Note: the PDK is modified. The flow below ran on ASAP7 with modified .lib files, in which the cells' delays, pin capacitances and power were randomly rescaled. The results are therefore not those of the original ASAP7. The other PDK files (.lef, .gds, wire RC) are unchanged.

$ cat src/rtl/gsr_release_seq.sv
// rtl/gsr_release_seq.sv - global set/reset and power-up reset release sequencer
//
// Purpose: drives active-low PURN and per-domain GSRN for the cell library's
// GSR/PUR nets. Runs the power-up sequence after reset, debounces REQ into
// GSR assertions, and releases the domains after a programmable hold.
//
// Optional feature macro: GSR_RELEASE_STAGGER_EN (staggered domain release,
// GSRN[i] rises STAGGER_CYCLES*i cycles after GSRN[0]).
//
// Ports:
//   CK       in   rising-edge clock
//   CD       in   synchronous active-high reset
//   REQ      in   GSR request, level-sampled on CK
//   GSRN     out  [N_DOM] active-low global set/reset, one bit per domain
//   PURN     out  active-low power-up reset
//   BUSY     out  any GSRN/PURN low, or a debounce in progress
//   DONE     out  one-cycle pulse when the last GSRN bit rises
//   EVT_CNT  out  [8] completed request-triggered assertions, saturating
module gsr_release_seq #(
  parameter int N_DOM           = 4,
  parameter int PUR_CYCLES      = 8,
  parameter int ASSERT_CYCLES   = 16,
  parameter int DEBOUNCE_CYCLES = 3,
  parameter int STAGGER_CYCLES  = 2
) (
  input  logic             CK,
  input  logic             CD,
  input  logic             REQ,
  output logic [N_DOM-1:0] GSRN,
  output logic             PURN,
  output logic             BUSY,
  output logic             DONE,
  output logic [7:0]       EVT_CNT
);

  function automatic int max2(input int a, input int b);
    return (a > b) ? a : b;
  endfunction

  localparam int CNT_MAX = max2(max2(PUR_CYCLES, ASSERT_CYCLES),
                                max2(DEBOUNCE_CYCLES, STAGGER_CYCLES * N_DOM));
  localparam int CW      = $clog2(CNT_MAX) + 1;

  typedef enum logic [2:0] {
    ST_PUR_HOLD,
    ST_GSR_HOLD,
    ST_RELEASE,
    ST_IDLE,
    ST_DEBOUNCE
  } state_t;

  state_t           r_state;
  logic [CW-1:0]    r_cnt;
  logic [N_DOM-1:0] r_gsrn;
  logic             r_purn;
  logic             r_busy;
  logic             r_done;
  logic [7:0]       r_evt;

  state_t           w_state_next;
  logic [CW-1:0]    w_cnt_next;
  logic [CW-1:0]    w_cnt_inc;
  logic [N_DOM-1:0] w_gsrn_next;
  logic             w_purn_next;
  logic             w_busy_next;
  logic             w_done_next;
  logic [7:0]       w_evt_next;
  logic [7:0]       w_evt_sat;

  assign w_evt_sat = (r_evt == 8'hFF) ? r_evt : r_evt + 8'd1;

  always_comb begin
    w_state_next = r_state;
    w_cnt_next   = r_cnt;
    w_gsrn_next  = r_gsrn;
    w_purn_next  = r_purn;
    w_done_next  = 1'b0;
    w_evt_next   = r_evt;
    w_cnt_inc    = r_cnt + CW'(1);

    case (r_state)
      ST_PUR_HOLD: begin
        w_purn_next = 1'b0;
        w_gsrn_next = '0;
        if (r_cnt == CW'(PUR_CYCLES - 1)) begin
          w_state_next = ST_GSR_HOLD;
          w_cnt_next   = '0;
          w_purn_next  = 1'b1;
        end else begin
          w_cnt_next = w_cnt_inc;
        end
      end

      ST_GSR_HOLD: begin
        w_gsrn_next = '0;
        // A request during the hold stretches it rather than queueing another.
        if (REQ) begin
          w_cnt_next = '0;
        end else if (r_cnt == CW'(ASSERT_CYCLES - 1)) begin
          w_state_next = ST_RELEASE;
          w_cnt_next   = '0;
`ifdef GSR_RELEASE_STAGGER_EN
          w_gsrn_next[0] = 1'b1;
          w_done_next    = (N_DOM == 1);
`else
          w_gsrn_next = '1;
          w_done_next = 1'b1;
`endif
        end else begin
          w_cnt_next = w_cnt_inc;
        end
      end

      ST_RELEASE: begin
        if (REQ) begin
          // Reassert everything, including domains already released.
          w_state_next = ST_GSR_HOLD;
          w_cnt_next   = '0;
          w_gsrn_next  = '0;
        end else if (&r_gsrn) begin
          w_state_next = ST_IDLE;
          w_cnt_next   = '0;
        end else begin
`ifdef GSR_RELEASE_STAGGER_EN
          // r_cnt counts release cycles; domain i opens once it reaches STAGGER_CYCLES*i.
          w_cnt_next = w_cnt_inc;
          for (int i = 0; i < N_DOM; i++) begin
            if (CW'(STAGGER_CYCLES * i) <= w_cnt_inc) begin
              w_gsrn_next[i] = 1'b1;
            end
          end
          w_done_next = (w_cnt_inc == CW'(STAGGER_CYCLES * (N_DOM - 1)));
`else
          w_gsrn_next = '1;
`endif
        end
      end

      ST_IDLE: begin
        if (REQ) begin
          if (DEBOUNCE_CYCLES == 1) begin
            w_state_next = ST_GSR_HOLD;
            w_cnt_next   = '0;
            w_gsrn_next  = '0;
            w_evt_next   = w_evt_sat;
          end else begin
            w_state_next = ST_DEBOUNCE;
            w_cnt_next   = CW'(1);
          end
        end
      end

      ST_DEBOUNCE: begin
        if (!REQ) begin
          w_state_next = ST_IDLE;
          w_cnt_next   = '0;
        end else if (r_cnt == CW'(DEBOUNCE_CYCLES - 1)) begin
          w_state_next = ST_GSR_HOLD;
          w_cnt_next   = '0;
          w_gsrn_next  = '0;
          w_evt_next   = w_evt_sat;
        end else begin
          w_cnt_next = w_cnt_inc;
        end
      end

      default: begin
        w_state_next = ST_PUR_HOLD;
        w_cnt_next   = '0;
        w_purn_next  = 1'b0;
        w_gsrn_next  = '0;
      end
    endcase

    w_busy_next = ~(&w_gsrn_next) | ~w_purn_next | (w_state_next == ST_DEBOUNCE);
  end

  always_ff @(posedge CK) begin
    if (CD) begin
      r_state <= ST_PUR_HOLD;
      r_cnt   <= '0;
      r_gsrn  <= '0;
      r_purn  <= 1'b0;
      r_busy  <= 1'b1;
      r_done  <= 1'b0;
      r_evt   <= 8'd0;
    end else begin
      r_state <= w_state_next;
      r_cnt   <= w_cnt_next;
      r_gsrn  <= w_gsrn_next;
      r_purn  <= w_purn_next;
      r_busy  <= w_busy_next;
      r_done  <= w_done_next;
      r_evt   <= w_evt_next;
    end
  end

  assign GSRN    = r_gsrn;
  assign PURN    = r_purn;
  assign BUSY    = r_busy;
  assign DONE    = r_done;
  assign EVT_CNT = r_evt;

endmodule

$ cat config.mk
export PLATFORM = asap7
export DESIGN_NAME = gsr_release_seq
export DESIGN_NICKNAME = d
export VERILOG_FILES = /design/src/rtl/gsr_release_seq.sv
export SDC_FILE = /design/constraint.sdc
export NUM_CORES = 1
export LEC_CHECK = 0
export BUFFER_PORTS_ARGS = -buffer_cell BUFx2_ASAP7_75t_R
export CAP_MARGIN = 20
export CORE_UTILIZATION = 30
export CORNER = TC
export DETAILED_ROUTE_END_ITERATION = 8
export MAX_ROUTING_LAYER = M5
export PLACE_DENSITY = 0.53
export RECOVER_POWER = 100
export SYNTH_ARGS = -nofsm -noshare
export SYNTH_HDL_FRONTEND = slang
export SYNTH_SLANG_ARGS = --single-unit
export TC_NLDM_LIB_FILES = /design/modified/asap7sc7p5t_AO_RVT_TT_nldm_211120.lib /design/modified/asap7sc7p5t_INVBUF_RVT_TT_nldm_220122.lib /design/modified/asap7sc7p5t_OA_RVT_TT_nldm_211120.lib /design/modified/asap7sc7p5t_SIMPLE_RVT_TT_nldm_211120.lib /design/modified/asap7sc7p5t_SEQ_RVT_TT_nldm_220123.lib
$ cat constraint.sdc
# times in ps, capacitances in fF
create_clock -name CK -period 180 [get_ports CK]
set_input_delay 36 -clock CK [delete_from_list [all_inputs] [get_ports CK]]
set_output_delay 36 -clock CK [all_outputs]
set_load 2 [all_outputs]
$ cat asap7_excerpts/config.mk
# Some lines of asap7/config.mk
# A value set with ?= is a default, which the design's own settings replace.
export DONT_USE_CELLS          = *x1p*_ASAP7* *xp*_ASAP7*
export DONT_USE_CELLS          += SDF* ICG*
export IO_PLACER_H             ?= M4
export IO_PLACER_V             ?= M5
export PLACE_DENSITY ?= 0.60
export MIN_ROUTING_LAYER       ?= M2
export MIN_CLK_ROUTING_LAYER   ?= M4
export MAX_ROUTING_LAYER       ?= M7
$ cat asap7_excerpts/tech.lef
# Some lines of asap7/lef/asap7_tech_1x_201209.lef
LAYER M2
  TYPE ROUTING ;
  DIRECTION HORIZONTAL ;
  WIDTH 0.018 ;
  PITCH 0.045 0.036 ;
END M2
LAYER M3
  TYPE ROUTING ;
  DIRECTION VERTICAL ;
  PITCH 0.036 ;
  WIDTH 0.018 ;
END M3
LAYER M4
  TYPE ROUTING ;
  DIRECTION HORIZONTAL ;
  PITCH 0.048 ;
  WIDTH 0.024 ;
END M4
LAYER M5
  TYPE ROUTING ;
  DIRECTION VERTICAL ;
  PITCH 0.048 ;
  WIDTH 0.024 ;
END M5
LAYER M6
  TYPE ROUTING ;
  DIRECTION HORIZONTAL ;
  PITCH 0.064 ;
  WIDTH 0.032 ;
END M6
LAYER M7
  TYPE ROUTING ;
  DIRECTION VERTICAL ;
  PITCH 0.064 ;
  WIDTH 0.032 ;
  TYPE ROUTING ;
  DIRECTION VERTICAL ;
END M7
# Some lines of asap7/lef/asap7sc7p5t_28_R_1x_220121a.lef
SITE asap7sc7p5t
  CLASS CORE ;
  SIZE 0.054 BY 0.270 ;
END asap7sc7p5t
$ cat asap7_excerpts/setRC.tcl
# Some lines of asap7/setRC.tcl
# kohm/um and fF/um, for estimates until the routed wires are extracted.
set_layer_rc -layer M2 -resistance 4.62311E-02 -capacitance 1.84542E-01
set_layer_rc -layer M3 -resistance 3.63251E-02 -capacitance 1.53955E-01
set_layer_rc -layer M4 -resistance 2.03083E-02 -capacitance 1.89434E-01
set_layer_rc -layer M5 -resistance 1.93005E-02 -capacitance 1.71593E-01
set_layer_rc -layer M6 -resistance 1.18619E-02 -capacitance 1.76146E-01
set_layer_rc -layer M7 -resistance 1.25311E-02 -capacitance 1.47030E-01
set_wire_rc -signal -resistance 3.23151E-02 -capacitance 1.73323E-01
set_wire_rc -clock -resistance 5.13971E-02 -capacitance 1.44549E-01
$ cat asap7_excerpts/modified/cells.lib
/* Modified .lib (not the original ASAP7 values) */
/* An excerpt, not the whole library; the values are the modified ones that the flow read. It holds,
   for a selection of cell families, the type with the most instances after synthesis of the first
   run. It also covers part of the worst setup path after layout of the first run. Some of that
   path's arcs have their delay table, with only the index points near the path's slews and loads.
   Of an arc's conditions, only those that set its delay on the path are kept. The other tables are
   samples, cut to their first index points. All files have the units and conditions of the first.
   Other cells, attributes and tables are omitted. */
/* /design/modified/asap7sc7p5t_AO_RVT_TT_nldm_211120.lib (modified) */
library (asap7sc7p5t_AO_RVT_TT_nldm_211120) {
  delay_model : table_lookup;
  capacitive_load_unit (1,ff);
  leakage_power_unit : "1pW";
  time_unit : "1ps";
  voltage_unit : "1V";
  input_threshold_pct_fall : 50;
  input_threshold_pct_rise : 50;
  nom_voltage : 0.7;
  output_threshold_pct_fall : 50;
  output_threshold_pct_rise : 50;
  slew_lower_threshold_pct_fall : 10;
  slew_lower_threshold_pct_rise : 10;
  slew_upper_threshold_pct_fall : 90;
  slew_upper_threshold_pct_rise : 90;
  lu_table_template (delay_template_7x7_x1) {
    variable_1 : input_net_transition;
    variable_2 : total_output_net_capacitance;
  }
  cell (AO21x1_ASAP7_75t_R) {
    area : 0.08748;
    leakage_power () {
      value : 111.626;
    }
    pin (Y) {
      direction : output;
      function : "(A1 * A2) + (B)";
      max_capacitance : 46.08;
    }
    pin (A1) {
      direction : input;
      capacitance : 0.4337;
    }
    pin (A2) {
      direction : input;
      capacitance : 0.444616;
    }
    pin (B) {
      direction : input;
      capacitance : 0.445175;
    }
  }
  cell (AO22x2_ASAP7_75t_R) {
    area : 0.1458;
    pin (Y) {
      direction : output;
      function : "(A1 * A2) + (B1 * B2)";
      max_capacitance : 92.16;
      timing () {
        related_pin : "A1";
        timing_sense : positive_unate;
        timing_type : combinational;
        when : "(A2 * !B1 * B2)";
        cell_fall (delay_template_7x7_x1) {
          index_1 ("5, 10, 20");
          index_2 ("1.44, 2.88, 5.76");
          values ( \
            "25.5075, 28.8846, 34.4481", \
            "26.8659, 30.2479, 35.8188", \
            "29.4498, 32.8372, 38.4063" \
          );
        }
      }
    }
    pin (A1) {
      direction : input;
      capacitance : 0.397951;
    }
    pin (A2) {
      direction : input;
      capacitance : 0.435769;
    }
    pin (B1) {
      direction : input;
      capacitance : 0.425965;
    }
    pin (B2) {
      direction : input;
      capacitance : 0.456215;
    }
  }
  cell (AO32x1_ASAP7_75t_R) {
    area : 0.11664;
    pin (Y) {
      direction : output;
      function : "(A1 * A2 * A3) + (B1 * B2)";
      max_capacitance : 46.08;
      timing () {
        related_pin : "A2";
        timing_sense : positive_unate;
        timing_type : combinational;
        when : "(A1 * A3 * B1 * !B2)";
        cell_fall (delay_template_7x7_x1) {
          index_1 ("5, 10, 20");
          index_2 ("0.72, 1.44");
          values ( \
            "26.7937, 30.0665", \
            "28.0944, 31.3657", \
            "30.5731, 33.8577" \
          );
        }
      }
      timing () {
        related_pin : "B1";
        timing_sense : positive_unate;
        timing_type : combinational;
        when : "(A1 * A2 * !A3 * B2)";
        cell_fall (delay_template_7x7_x1) {
          index_1 ("5, 10");
          index_2 ("0.72, 1.44");
          values ( \
            "27.0087, 30.2892", \
            "28.3646, 31.7518" \
          );
        }
      }
    }
    pin (A1) {
      direction : input;
      capacitance : 0.391871;
    }
    pin (A2) {
      direction : input;
      capacitance : 0.32516;
    }
    pin (A3) {
      direction : input;
      capacitance : 0.362955;
    }
    pin (B1) {
      direction : input;
      capacitance : 0.34558;
    }
    pin (B2) {
      direction : input;
      capacitance : 0.312884;
    }
  }
}
/* /design/modified/asap7sc7p5t_INVBUF_RVT_TT_nldm_220122.lib (modified) */
library (asap7sc7p5t_INVBUF_RVT_TT_nldm_211120) {
  lu_table_template (delay_template_7x7_x1) {
    variable_1 : input_net_transition;
    variable_2 : total_output_net_capacitance;
  }
  power_lut_template (power_template_7x7_x1) {
    variable_1 : input_transition_time;
    variable_2 : total_output_net_capacitance;
  }
  cell (BUFx2_ASAP7_75t_R) {
    area : 0.0729;
    leakage_power () {
      value : 151.433;
    }
    pin (Y) {
      direction : output;
      function : "A";
      max_capacitance : 92.16;
      timing () {
        related_pin : "A";
        timing_sense : positive_unate;
        timing_type : combinational;
        cell_rise (delay_template_7x7_x1) {
          index_1 ("5, 10, 20");
          index_2 ("1.44, 2.88");
          values ( \
            "11.9974, 14.3463", \
            "13.2567, 15.5563", \
            "15.5454, 17.8605" \
          );
        }
      }
    }
    pin (A) {
      direction : input;
      capacitance : 0.550307;
    }
  }
  cell (INVx1_ASAP7_75t_R) {
    area : 0.04374;
    leakage_power () {
      value : 66.5064;
    }
    pin (Y) {
      direction : output;
      function : "!A";
      max_capacitance : 46.08;
      timing () {
        related_pin : "A";
        timing_sense : negative_unate;
        timing_type : combinational;
        cell_rise (delay_template_7x7_x1) {
          index_1 ("5, 10");
          index_2 ("0.72, 1.44");
          values ( \
            "4.76593, 6.79046", \
            "6.00256, 8.01497" \
          );
        }
      }
      internal_power () {
        related_pin : "A";
        rise_power (power_template_7x7_x1) {
          index_1 ("5, 10");
          index_2 ("0.72, 1.44, 2.88");
          values ( \
            "0.132518, 0.135985, 0.138328", \
            "0.126698, 0.129969, 0.130971" \
          );
        }
      }
    }
    pin (A) {
      direction : input;
      capacitance : 0.650924;
    }
  }
}
/* /design/modified/asap7sc7p5t_OA_RVT_TT_nldm_211120.lib (modified) */
library (asap7sc7p5t_OA_RVT_TT_nldm_211120) {
  lu_table_template (delay_template_7x7_x1) {
    variable_1 : input_net_transition;
    variable_2 : total_output_net_capacitance;
  }
  cell (OA21x2_ASAP7_75t_R) {
    area : 0.10206;
    leakage_power () {
      value : 160.04;
    }
    pin (Y) {
      direction : output;
      function : "(A1 * B) + (A2 * B)";
      max_capacitance : 92.16;
      timing () {
        related_pin : "A1";
        timing_sense : positive_unate;
        timing_type : combinational;
        cell_rise (delay_template_7x7_x1) {
          index_1 ("5, 10");
          index_2 ("1.44, 2.88");
          values ( \
            "11.9899, 14.0862", \
            "12.8544, 14.9493" \
          );
        }
      }
    }
    pin (A1) {
      direction : input;
      capacitance : 0.593512;
    }
    pin (A2) {
      direction : input;
      capacitance : 0.625833;
    }
    pin (B) {
      direction : input;
      capacitance : 0.61274;
    }
  }
}
/* /design/modified/asap7sc7p5t_SIMPLE_RVT_TT_nldm_211120.lib (modified) */
library (asap7sc7p5t_SIMPLE_RVT_TT_nldm_211120) {
  lu_table_template (delay_template_7x7_x1) {
    variable_1 : input_net_transition;
    variable_2 : total_output_net_capacitance;
  }
  power_lut_template (power_template_7x7_x1) {
    variable_1 : input_transition_time;
    variable_2 : total_output_net_capacitance;
  }
  cell (AND2x2_ASAP7_75t_R) {
    area : 0.08748;
    leakage_power () {
      value : 112.34;
    }
    pin (Y) {
      direction : output;
      function : "(A * B)";
      max_capacitance : 92.16;
      timing () {
        related_pin : "A";
        timing_sense : positive_unate;
        timing_type : combinational;
        cell_rise (delay_template_7x7_x1) {
          index_1 ("5, 10, 20");
          index_2 ("1.44, 2.88");
          values ( \
            "10.9881, 13.0143", \
            "11.673, 13.6931", \
            "12.9784, 14.9951" \
          );
        }
      }
    }
    pin (A) {
      direction : input;
      capacitance : 0.555825;
    }
    pin (B) {
      direction : input;
      capacitance : 0.60527;
    }
  }
  cell (NAND2x1_ASAP7_75t_R) {
    area : 0.08748;
    leakage_power () {
      value : 130.467;
    }
    pin (Y) {
      direction : output;
      function : "(!A) + (!B)";
      max_capacitance : 46.08;
      timing () {
        related_pin : "A";
        timing_sense : negative_unate;
        timing_type : combinational;
        cell_rise (delay_template_7x7_x1) {
          index_1 ("5, 10, 20");
          index_2 ("0.72, 1.44, 2.88");
          values ( \
            "9.13185, 11.7403, 16.8281", \
            "10.6414, 13.3355, 18.4063", \
            "13.8606, 16.504, 21.6375" \
          );
        }
      }
    }
    pin (A) {
      direction : input;
      capacitance : 1.00008;
    }
    pin (B) {
      direction : input;
      capacitance : 1.00023;
    }
  }
  cell (NOR2x1_ASAP7_75t_R) {
    area : 0.08748;
    leakage_power () {
      value : 94.3722;
    }
    pin (Y) {
      direction : output;
      function : "(!A * !B)";
      max_capacitance : 46.08;
      timing () {
        related_pin : "A";
        timing_sense : negative_unate;
        timing_type : combinational;
        cell_rise (delay_template_7x7_x1) {
          index_1 ("5, 10, 20");
          index_2 ("0.72, 1.44");
          values ( \
            "5.03291, 6.55435", \
            "5.84828, 7.38173", \
            "7.14286, 8.8492" \
          );
        }
      }
    }
    pin (A) {
      direction : input;
      capacitance : 0.791074;
    }
    pin (B) {
      direction : input;
      capacitance : 0.803572;
    }
  }
  cell (OR3x1_ASAP7_75t_R) {
    area : 0.08748;
    leakage_power () {
      value : 109.653;
    }
    pin (Y) {
      direction : output;
      function : "(A) + (B) + (C)";
      max_capacitance : 46.08;
      timing () {
        related_pin : "B";
        timing_sense : positive_unate;
        timing_type : combinational;
        cell_fall (delay_template_7x7_x1) {
          index_1 ("10, 20, 40");
          index_2 ("0.72, 1.44, 2.88");
          values ( \
            "15.1424, 17.0428, 20.1898", \
            "16.412, 18.3132, 21.4584", \
            "18.7866, 20.7109, 23.882" \
          );
        }
      }
      internal_power () {
        related_pin : "C";
        rise_power (power_template_7x7_x1) {
          index_1 ("5, 10, 20");
          index_2 ("0.72, 1.44, 2.88");
          values ( \
            "0.142966, 0.148947, 0.154108", \
            "0.137694, 0.143565, 0.149662", \
            "0.132208, 0.136798, 0.141815" \
          );
        }
      }
    }
    pin (A) {
      direction : input;
      capacitance : 0.67432;
    }
    pin (B) {
      direction : input;
      capacitance : 0.630491;
    }
    pin (C) {
      direction : input;
      capacitance : 0.630817;
    }
  }
  cell (XNOR2x2_ASAP7_75t_R) {
    area : 0.16038;
    leakage_power () {
      value : 191.595;
    }
    pin (Y) {
      direction : output;
      function : "(A * B) + (!A * !B)";
      max_capacitance : 92.16;
      timing () {
        related_pin : "A";
        timing_sense : positive_unate;
        timing_type : combinational;
        when : "B";
        cell_rise (delay_template_7x7_x1) {
          index_1 ("5, 10");
          index_2 ("1.44, 2.88, 5.76");
          values ( \
            "11.3955, 13.3186, 16.6213", \
            "11.9963, 13.9192, 17.2225" \
          );
        }
      }
    }
    pin (A) {
      direction : input;
      capacitance : 0.797577;
    }
    pin (B) {
      direction : input;
      capacitance : 0.771085;
    }
  }
}
/* /design/modified/asap7sc7p5t_SEQ_RVT_TT_nldm_220123.lib (modified) */
library (asap7sc7p5t_SEQ_RVT_TT_nldm_220123) {
  lu_table_template (delay_template_7x7) {
    variable_1 : input_net_transition;
    variable_2 : total_output_net_capacitance;
  }
  power_lut_template (passive_power_template_7x1) {
    variable_1 : input_transition_time;
  }
  cell (DFFHQNx1_ASAP7_75t_R) {
    area : 0.2916;
    leakage_power () {
      value : 165.411;
    }
    pin (QN) {
      direction : output;
      function : "IQN";
      max_capacitance : 46.08;
      timing () {
        related_pin : "CLK";
        timing_sense : non_unate;
        timing_type : rising_edge;
        cell_fall (delay_template_7x7) {
          index_1 ("20, 40");
          index_2 ("2.88, 5.76");
          values ( \
            "47.3262, 56.5242", \
            "51.4908, 60.6904" \
          );
        }
      }
    }
    pin (CLK) {
      direction : input;
      capacitance : 0.384536;
      internal_power () {
        when : "(!D * !QN)";
        fall_power (passive_power_template_7x1) {
          index_1 ("5, 10, 20");
          values ( \
            "0.608267, 0.604629, 0.598376" \
          );
        }
      }
    }
    pin (D) {
      direction : input;
      capacitance : 0.452646;
    }
    ff (IQN,IQNN) {
      clocked_on : "CLK";
      next_state : "!D";
    }
  }
}
The following results are with the modified .lib, not the original.
**The excerpt's cells in the synthesized netlist of the first run**

Instances and area:

| cell | count | area of all instances (um^2) |
|---|---|---|
| INVx1 | 28 | 1.225 |
| DFFHQNx1 | 23 | 6.707 |
| OR3x1 | 11 | 0.962 |
| AO21x1 | 9 | 0.787 |
| NOR2x1 | 9 | 0.787 |
| AND2x2 | 8 | 0.700 |
| AO32x1 | 7 | 0.816 |
| OA21x2 | 7 | 0.714 |
| NAND2x1 | 7 | 0.612 |
| BUFx2 | 6 | 0.437 |
| XNOR2x2 | 3 | 0.481 |
| AO22x2 | 1 | 0.146 |
| other types (16) | 41 | 4.476 |
| all cells | 160 | 18.852 |

**Slew, load and delay along the final worst setup path of the first run**

With extracted wires. A load is pins plus wire; the timer also models wire resistance, so a delay can differ from the table's value at that load.

- Kind: register to register
- Clock arrival at the launching flip-flop: 32.1 ps

Arcs:

| cell | pins | edges | input wire delay (ps) | slew at the input (ps) | fanout | output load (fF) | cell delay (ps) |
|---|---|---|---|---|---|---|---|
| DFFHQNx1 | CLK->QN | rise->fall | 0.0 | 24.4 | 5 | 3.81 | 51.1 |
| OR3x1 | B->Y | fall->fall | 0.2 | 31.4 | 3 | 2.27 | 21.4 |
| OR3x1 | B->Y | fall->fall | 0.2 | 12.4 | 1 | 0.45 | 14.7 |
| AO22x2 | A1->Y | fall->fall | 0.0 | 5.3 | 5 | 2.78 | 28.5 |
| AO32x1 | A2->Y | fall->fall | 0.3 | 15.8 | 1 | 0.42 | 28.2 |
| AO32x1 | B1->Y | fall->fall | 0.0 | 9.4 | 1 | 0.48 | 27.1 |

- Data arrival time: 203.9 ps
- Data required time: 211.5 ps
- Path slack: 7.6 ps

The following results are with the modified .lib, not the original.
==> results.cfg, run 1 <==
[outcome]
status = complete, no violations

[clock_tree]
cts_resized = 0
cts_max_level = 1
clock-root-buffer = BUFx2
clkTransAtPathRegs_ps = 26
hold_buffers = 0
clk_latency_ps = 33
cts_setup_buffers = 0
cts_tree = done
cts_sinks = 23
cts_buffer_depth = 2
cts_made_buffers = 3

[placement]
dp_slack_ps = 9.77
dp_hpwl_um = 288
gp_congestion = 0.545
io_buffers = 17
dp_cells = 239

[route]
drtIter0Drc = 40
vias = 1455
vias_per_cell = 5.99
drtPass1Iterations = 3
routedWlPerCell_um = 1.52
drc_errors = 0
ant_nets = 0
routed_wl_um = 369

[logic_synthesis]
syn-num-nets = 163
async_flop_share_pct = 0
yosysUniqueCellTypes = 28
synthSimpleGateAreaFrac_pct = 30.7
synth_comb_area_leader = simple AND/OR/NAND/NOR gates
synthCells = 160
synthAdderAreaFrac_pct = 0
yosys_warnings = 1
avgSynthCellArea_um2 = 0.118
synth_xor_area_share_pct = 2.55
synth.yosys.seq_area_share_pct = 35.6
synth_compound_area_share_pct = 21.4
synth_ff_type = DFFHQNx1
synth_seq_cells = 23
syn_area_um2 = 18.9

[finish]
fin_nets = 189
drive_gt1_share_pct = 37.8
final_cells = 243
syn2layout_area_growth_pct = 19.3
final_common_cell = INVx1
num_antenna_cells = 0
mostFrequentLayoutCells = INVx1 (28), DFFHQNx1 (23), BUFx2 (22)

[timing]
hold_viol = 0
fin_crit_ps = 172
worstMarginPinSlew_ps = 52.5
period_share_pct = 95.8
drv_slew = 0
final-setup-viol-count = 0
relSlewSlack_pct = 83.6
finClkSkew_ps = 3.04
rsz0062_at_grt = false
max_freq_mhz = 5800
fin_ws_ps = 7.62

[worst_setup_path]
cpMaxStageDelayCell = DFFHQNx1
criticalPathCategory = reg -> reg
slowest_delay_ps = 51
arrival_ps = 204
critPathTopFamily = compound AO/OA/AOI/OAI gates
cp.required_ps = 212
worstSetupStartpointType = flop
cp_cell_sequence = OR3x1 -> OR3x1 -> AO22x2 -> AO32x1 -> AO32x1
end_kind = flop
critical_path.max_fanout = 5
path_buf_inv = 0

[power]
power_density_nw_per_um2 = 11600
leakage_nw = 21.3
vdd_drop_max_mv = 2.67

[die]
pin_count = 18
chipHeight_um = 9.93
fp.dieArea_um2 = 98.5
die_w_um = 9.93
rows = 29
core_um2 = 61.7
start_util_pct = 30.5

[hold_path]
hold_path_class = in -> reg

[run]
drv_cap = 0

[grt]
grt_usage_pct = 6.03
grt-ovfl-total = 0
grt_first_pass_wirelength_um = 597
grt_max_degree = 15
grt_pass1_vias = 1328
==> registers in the layout, summed over array words and instances, names as in the netlist <==
register,flops
BUSY,1
DONE,1
EVT_CNT,8
GSRN,4
PURN,1
r_cnt,5
r_state,3
==> metal layers <==
layer  share of wire (%)  routed length (µm)  track usage (%)
M2                    39                 144             10.4
M3                    49                 179             9.08
M4                   7.0                  26            0.620
M5                   5.1                  19             2.46
M6                     0                   0                -
M7                     0                   0                -
==> synthesized netlist by cell type (2+ instances only) <==
| master | n | area (µm²) |
|---|---|---|
| OR5x1 | 2 | 0.233 |
| AND3x1 | 8 | 0.700 |
| AOI21x1 | 2 | 0.233 |
| AO21x1 | 9 | 0.787 |
| NOR2x1 | 9 | 0.787 |
| NAND2x1 | 7 | 0.612 |
| INVx1 | 28 | 1.22 |
| OR3x1 | 11 | 0.962 |
| BUFx2 | 6 | 0.437 |
| OAI21x1 | 5 | 0.583 |
| BUFx3 | 2 | 0.175 |
| DFFHQNx1 | 23 | 6.71 |
| AND2x2 | 8 | 0.700 |
| OR2x2 | 5 | 0.437 |
| XNOR2x2 | 3 | 0.481 |
| OA211x2 | 5 | 0.583 |
| AO32x1 | 7 | 0.816 |
| OA21x2 | 7 | 0.714 |
| OR4x2 | 3 | 0.350 |
| AND5x1 | 2 | 0.233 |
==> tightest hold or removal path: stages <==
cell and delay, ps:
BUFx2 10, BUFx3 15, NOR2x1 6
==> metrics by stage <==
step                power [mW]  cell area (µm²)  hold WS (ps)  TNS [ps]  util [%]
floorplan                0.189             18.9          43.9     -10.1         -
global placement         0.195             22.2          45.8         0      36.0
detailed placement       0.195             22.2          46.5         0      36.0
CTS                      0.263             22.5          20.5         0      36.5
global route             0.267             22.5          19.7         0      36.4
finish                   0.260             22.5          21.5         0      36.4
==> power breakdown <==
group          total, mW  switching, mW  internal [mW]  leakage [nW]
Combinational     0.0244         0.0107         0.0137          17.4
Sequential         0.164        0.00220          0.161          3.63
Clock             0.0721         0.0429         0.0292         0.327
Total              0.260         0.0558          0.204          21.3
==> final timing paths <==
check | slack [ps] | end | depth (start not counted) | start
hold reg to reg | 46 | EVT_CNT[7] | 2 | EVT_CNT[7]
setup reg to reg | 8 | r_cnt[4] | 5 | r_cnt[1]
setup / recovery | 8 | r_cnt[4] | 5 | r_cnt[1]
hold / removal | 22 | EVT_CNT[7] | 3 | CD
==> layout make-up <==
class                           instances  area [µm²]
Clock buffer                            3       0.219
Clock inverter                          1      0.0729
Fill cell                             311        39.2
Inverter                               28        1.22
Multi-Input combinational cell        101        10.3
Sequential cell                        23        6.71
Tap cell                               58        1.69
Timing Repair Buffer                   29        2.26
==> logic make-up (layout without fill, tap and decap cells) <==
group           Yosys count  count (layout)
simple gates             61              61
compound gates           37              37
buf+inv                  36              61
flops                    23              23
xor+xnor                  3               3
(Power assumes the default switching activity.)
==> run 2, diff against run 1 <==
Settings changed: MAX_ROUTING_LAYER M5 to not set.
The following results are with the modified .lib, not the original.
==> results.cfg, run 2 (same netlist as run 1, synthesis figures left out) <==
[timing]
hold_viol = 0
period_share_pct = 96.4
fin_ws_ps = 6.53
worstMarginPinSlew_ps = 54.6
rsz0062_at_grt = false
max_freq_mhz = 5760
finClkSkew_ps = 2.73
drv_slew = 0
fin_crit_ps = 173
relSlewSlack_pct = 82.9
final-setup-viol-count = 0

[hold_path]
hold_path_class = in -> reg
hold_depth = 3

[die]
fp.dieArea_um2 = 98.5
rows = 29
pin_count = 18
chipHeight_um = 9.93
core_um2 = 61.7
die_w_um = 9.93
start_util_pct = 30.5

[finish]
drive_gt1_share_pct = 37.8
final_cells = 243
largest_reg_flops = 8
fin_util_pct = 36.4
nFillCells = 314
num_antenna_cells = 0
fin_nets = 189
syn2layout_area_growth_pct = 19.3
mostFrequentLayoutCells = INVx1 (28), DFFHQNx1 (23), BUFx2 (22)
final_common_cell = INVx1

[clock_tree]
cts_buffer_depth = 2
cts_tree = done
clock-root-buffer = BUFx2
cts_made_buffers = 3
cts_max_level = 1
cts_resized = 0
cts_setup_buffers = 0
cts_sinks = 23
clk_latency_ps = 33
clkTransAtPathRegs_ps = 26
hold_buffers = 0

[run]
drv_cap = 0

[placement]
io_buffers = 17
dp_hpwl_um = 291
gp_congestion = 0.532
dp_cells = 239
dp_slack_ps = 9.12

[grt]
grt_usage_pct = 4.66
grt-ovfl-total = 0
grt_first_pass_wirelength_um = 605
grt_pass1_vias = 1337
grt_max_degree = 15

[worst_setup_path]
critical_path.max_fanout = 5
end_kind = flop
r2r_cells = 5
cpMaxStageDelayCell = DFFHQNx1
critPathTopFamily = compound AO/OA/AOI/OAI gates
cp.required_ps = 213
path_buf_inv = 0
slowest_delay_ps = 51
cp_num_cells = 5
cp_cell_sequence = OR3x1 -> OR3x1 -> AO22x2 -> AO32x1 -> AO32x1
worstSetupStartpointType = flop
arrival_ps = 206
criticalPathCategory = reg -> reg

[power]
vdd_drop_max_mv = 2.48
leakage_nw = 21.3
power_density_nw_per_um2 = 11600
fin_total_pwr_mw = 0.262

[route]
routedWlPerCell_um = 1.55
drtPass1Iterations = 3
vias_per_cell = 6.12
drtIter0Drc = 42
highest_layer = M5
m3_length_um = 186
ant_nets = 0
drc_errors = 0
vias = 1487
dr_wl_m4_um = 30
wl_m2_um = 144
routed_wl_um = 377

[outcome]
status = complete, no violations
## run 2: worst paths after layout
path,start,end,slack (ps)
min,CD,EVT_CNT[7],21
max reg2reg,r_cnt[1],r_cnt[4],7
min reg2reg,EVT_CNT[7],EVT_CNT[7],46
max,r_cnt[1],r_cnt[4],7
## run 2: metal layers
metal  track usage, %  vias to the layer above
M4              0.910                       14
M2               10.3                      782
M3               9.37                       93
M7                  0                        -
M1                  -                      598
M6                  0                        0
M5               2.07                        0
## run 2: report_power, final
group          internal (mW)  switching (mW)
logic                 0.0137          0.0109
registers              0.161         0.00220
clock network         0.0293          0.0440
## run 2: through the flow
| stage | hold WS [ps] | TNS (ps) | cell area, µm² |
|---|---|---|---|
| 2_1_floorplan | 43.9 | -10.1 | 18.9 |
| 3_3_place_gp | 45.8 | 0 | 22.2 |
| 3_5_place_dp | 46.5 | 0 | 22.2 |
| 4_1_cts | 21.2 | 0 | 22.5 |
| 5_1_grt | 20.7 | 0 | 22.5 |
| 6_report | 21.4 | 0 | 22.5 |
## run 2: final cells by class
| type | count | area (µm²) | area share (%) |
|---|---|---|---|
| tap | 58 | 1.69 | 7.52 |
| sequential | 23 | 6.71 | 29.8 |
| clock inverter | 1 | 0.0729 | 0.324 |
| clock buffer | 3 | 0.219 | 0.973 |
| inverter | 28 | 1.22 | 5.45 |
| timing repair buffer | 29 | 2.26 | 10.1 |
| multi-input combinational | 101 | 10.3 | 45.8 |
## run 2: worst register-to-register path: cells and delay by family (launching register included)
kind | cells | stage delay [ps]
and+or+nand+nor | 2 | 37
DFF | 1 | 51
AOI/OAI and AO/OA | 3 | 85
==> run 3, diff against run 2 <==
Clock period 180 ps to 150 ps, I/O delays scaled along.
The following results are with the modified .lib, not the original.
==> results.cfg, run 3 (same netlist as run 1, synthesis figures left out) <==
[power]
fin_total_pwr_mw = 0.328
leakage_nw = 30.4
power_density_nw_per_um2 = 12500
vdd_drop_max_mv = 3.20

[worst_setup_path]
worstSetupStartpointType = flop
slowest_delay_ps = 49
cp_cell_sequence = OR3x2 -> OR3x1 -> AO22x2 -> AO32x1 -> AO32x1
criticalPathCategory = reg -> reg
critical_path.max_fanout = 4
cp.required_ps = 182
end_kind = flop
arrival_ps = 201
cpMostUsedCell = AO32x1
cpMaxStageDelayCell = DFFHQNx1

[timing]
rsz0062_at_grt = true
relSlewSlack_pct = 89.8
fin_setup_tns_ps = -142
fin_ws_ps = -18.9
hold_viol = 0
period_share_pct = 113
final-setup-viol-count = 21
hold_ws_ps = 14.5
fin_crit_ps = 169
drv_slew = 0
worstMarginPinSlew_ps = 32.7
max_freq_mhz = 5920
finClkSkew_ps = 3.17

[die]
pin_count = 18
start_util_pct = 30.5
rows = 29
chipHeight_um = 9.93
core_um2 = 61.7
die_w_um = 9.93
fp.dieArea_um2 = 98.5

[finish]
num_antenna_cells = 0
drive_gt1_share_pct = 51.1
final_area_um2 = 26.2
fin_nets = 227
nFillCells = 306
fin_util_pct = 42.4
mostFrequentLayoutCells = BUFx3 (47), INVx1 (26), DFFHQNx1 (23)
final_cells = 281
largest_reg_flops = 8
final_common_cell = BUFx3
syn2layout_area_growth_pct = 39.0

[placement]
dp_cells = 267
dpl_cell_area_um2 = 24.9
io_buffers = 17
gp_congestion = 0.530
dp_slack_ps = -16.4
dp_hpwl_um = 321

[grt]
grt_first_pass_wirelength_um = 664
grt_pass1_vias = 1568
grt_max_degree = 15
grt_usage_pct = 5.07
grt-ovfl-total = 0

[route]
ant_nets = 0
routedWlPerCell_um = 1.43
vias_per_cell = 5.72
drtPass1Iterations = 2
vias = 1608
drtIter0Drc = 28
routed_wl_um = 401
drc_errors = 0

[clock_tree]
cts_max_level = 1
clock-root-buffer = BUFx2
clkTransAtPathRegs_ps = 27
clk_latency_ps = 33
cts_sinks = 23
cts_made_buffers = 3
cts_tree = done
cts_buffer_depth = 2

[outcome]
status = finished with violations
violations = negative setup slack

[hold_path]
hold_path_class = in -> reg

[run]
drv_cap = 0
==> run 3: cell types whose count changed in the layout (fill, tap and decap cells not counted), moves of 2 or more <==
cell and change:
BUFx6f +3, INVx2 +2, OR3x1 -2, INVx1 -2
OR3x2 +2, BUFx3 +37, BUFx2 -2
==> run 3: worst max-delay path: cells and delay by family, from the launching register on <==
kind	cells	cell delay [ps]
flops	1	49
simple gates	2	37
compound gates	3	82
==> run 3: layout make-up <==
type	instances	area [µm²]	area share, %
inverter	28	1.25	4.79
tap	58	1.69	6.46
timing repair buffer	67	5.79	22.1
multi-input combinational	101	10.5	40.0
clock buffer	3	0.219	0.835
sequential	23	6.71	25.6
clock inverter	1	0.0729	0.278
==> run 3: metal layers <==
layer | track usage [%] | wire [µm]
M7 | 0 | 0
M6 | 0 | 0
M5 | 1.94 | 13
M4 | 0.910 | 28
M3 | 11.0 | 203
M2 | 10.6 | 155
==> run 3: worst paths after layout <==
check	start	end	slack, ps	depth (start not counted)
max	r_cnt[2]	r_cnt[4]	-19	5
min	CD	EVT_CNT[7]	15	3
max reg2reg	r_cnt[2]	r_cnt[4]	-19	5
min reg2reg	EVT_CNT[7]	EVT_CNT[7]	46	2
==> run 3: timing repair <==
action	4_1_cts	5_1_grt
hold buffers	0	0
setup buffers	7	4
setup endpoints to repair	21	22
gates resized for setup	6	0
pin swaps	8	4
==> run 3: report_power, final <==
part | switching [mW] | total [mW] | internal [mW] | leakage [nW]
Combinational | 0.0155 | 0.0440 | 0.0285 | 26.4
Clock | 0.0529 | 0.0880 | 0.0351 | 0.327
Sequential | 0.00207 | 0.196 | 0.194 | 3.63
Total | 0.0704 | 0.328 | 0.257 | 30.4
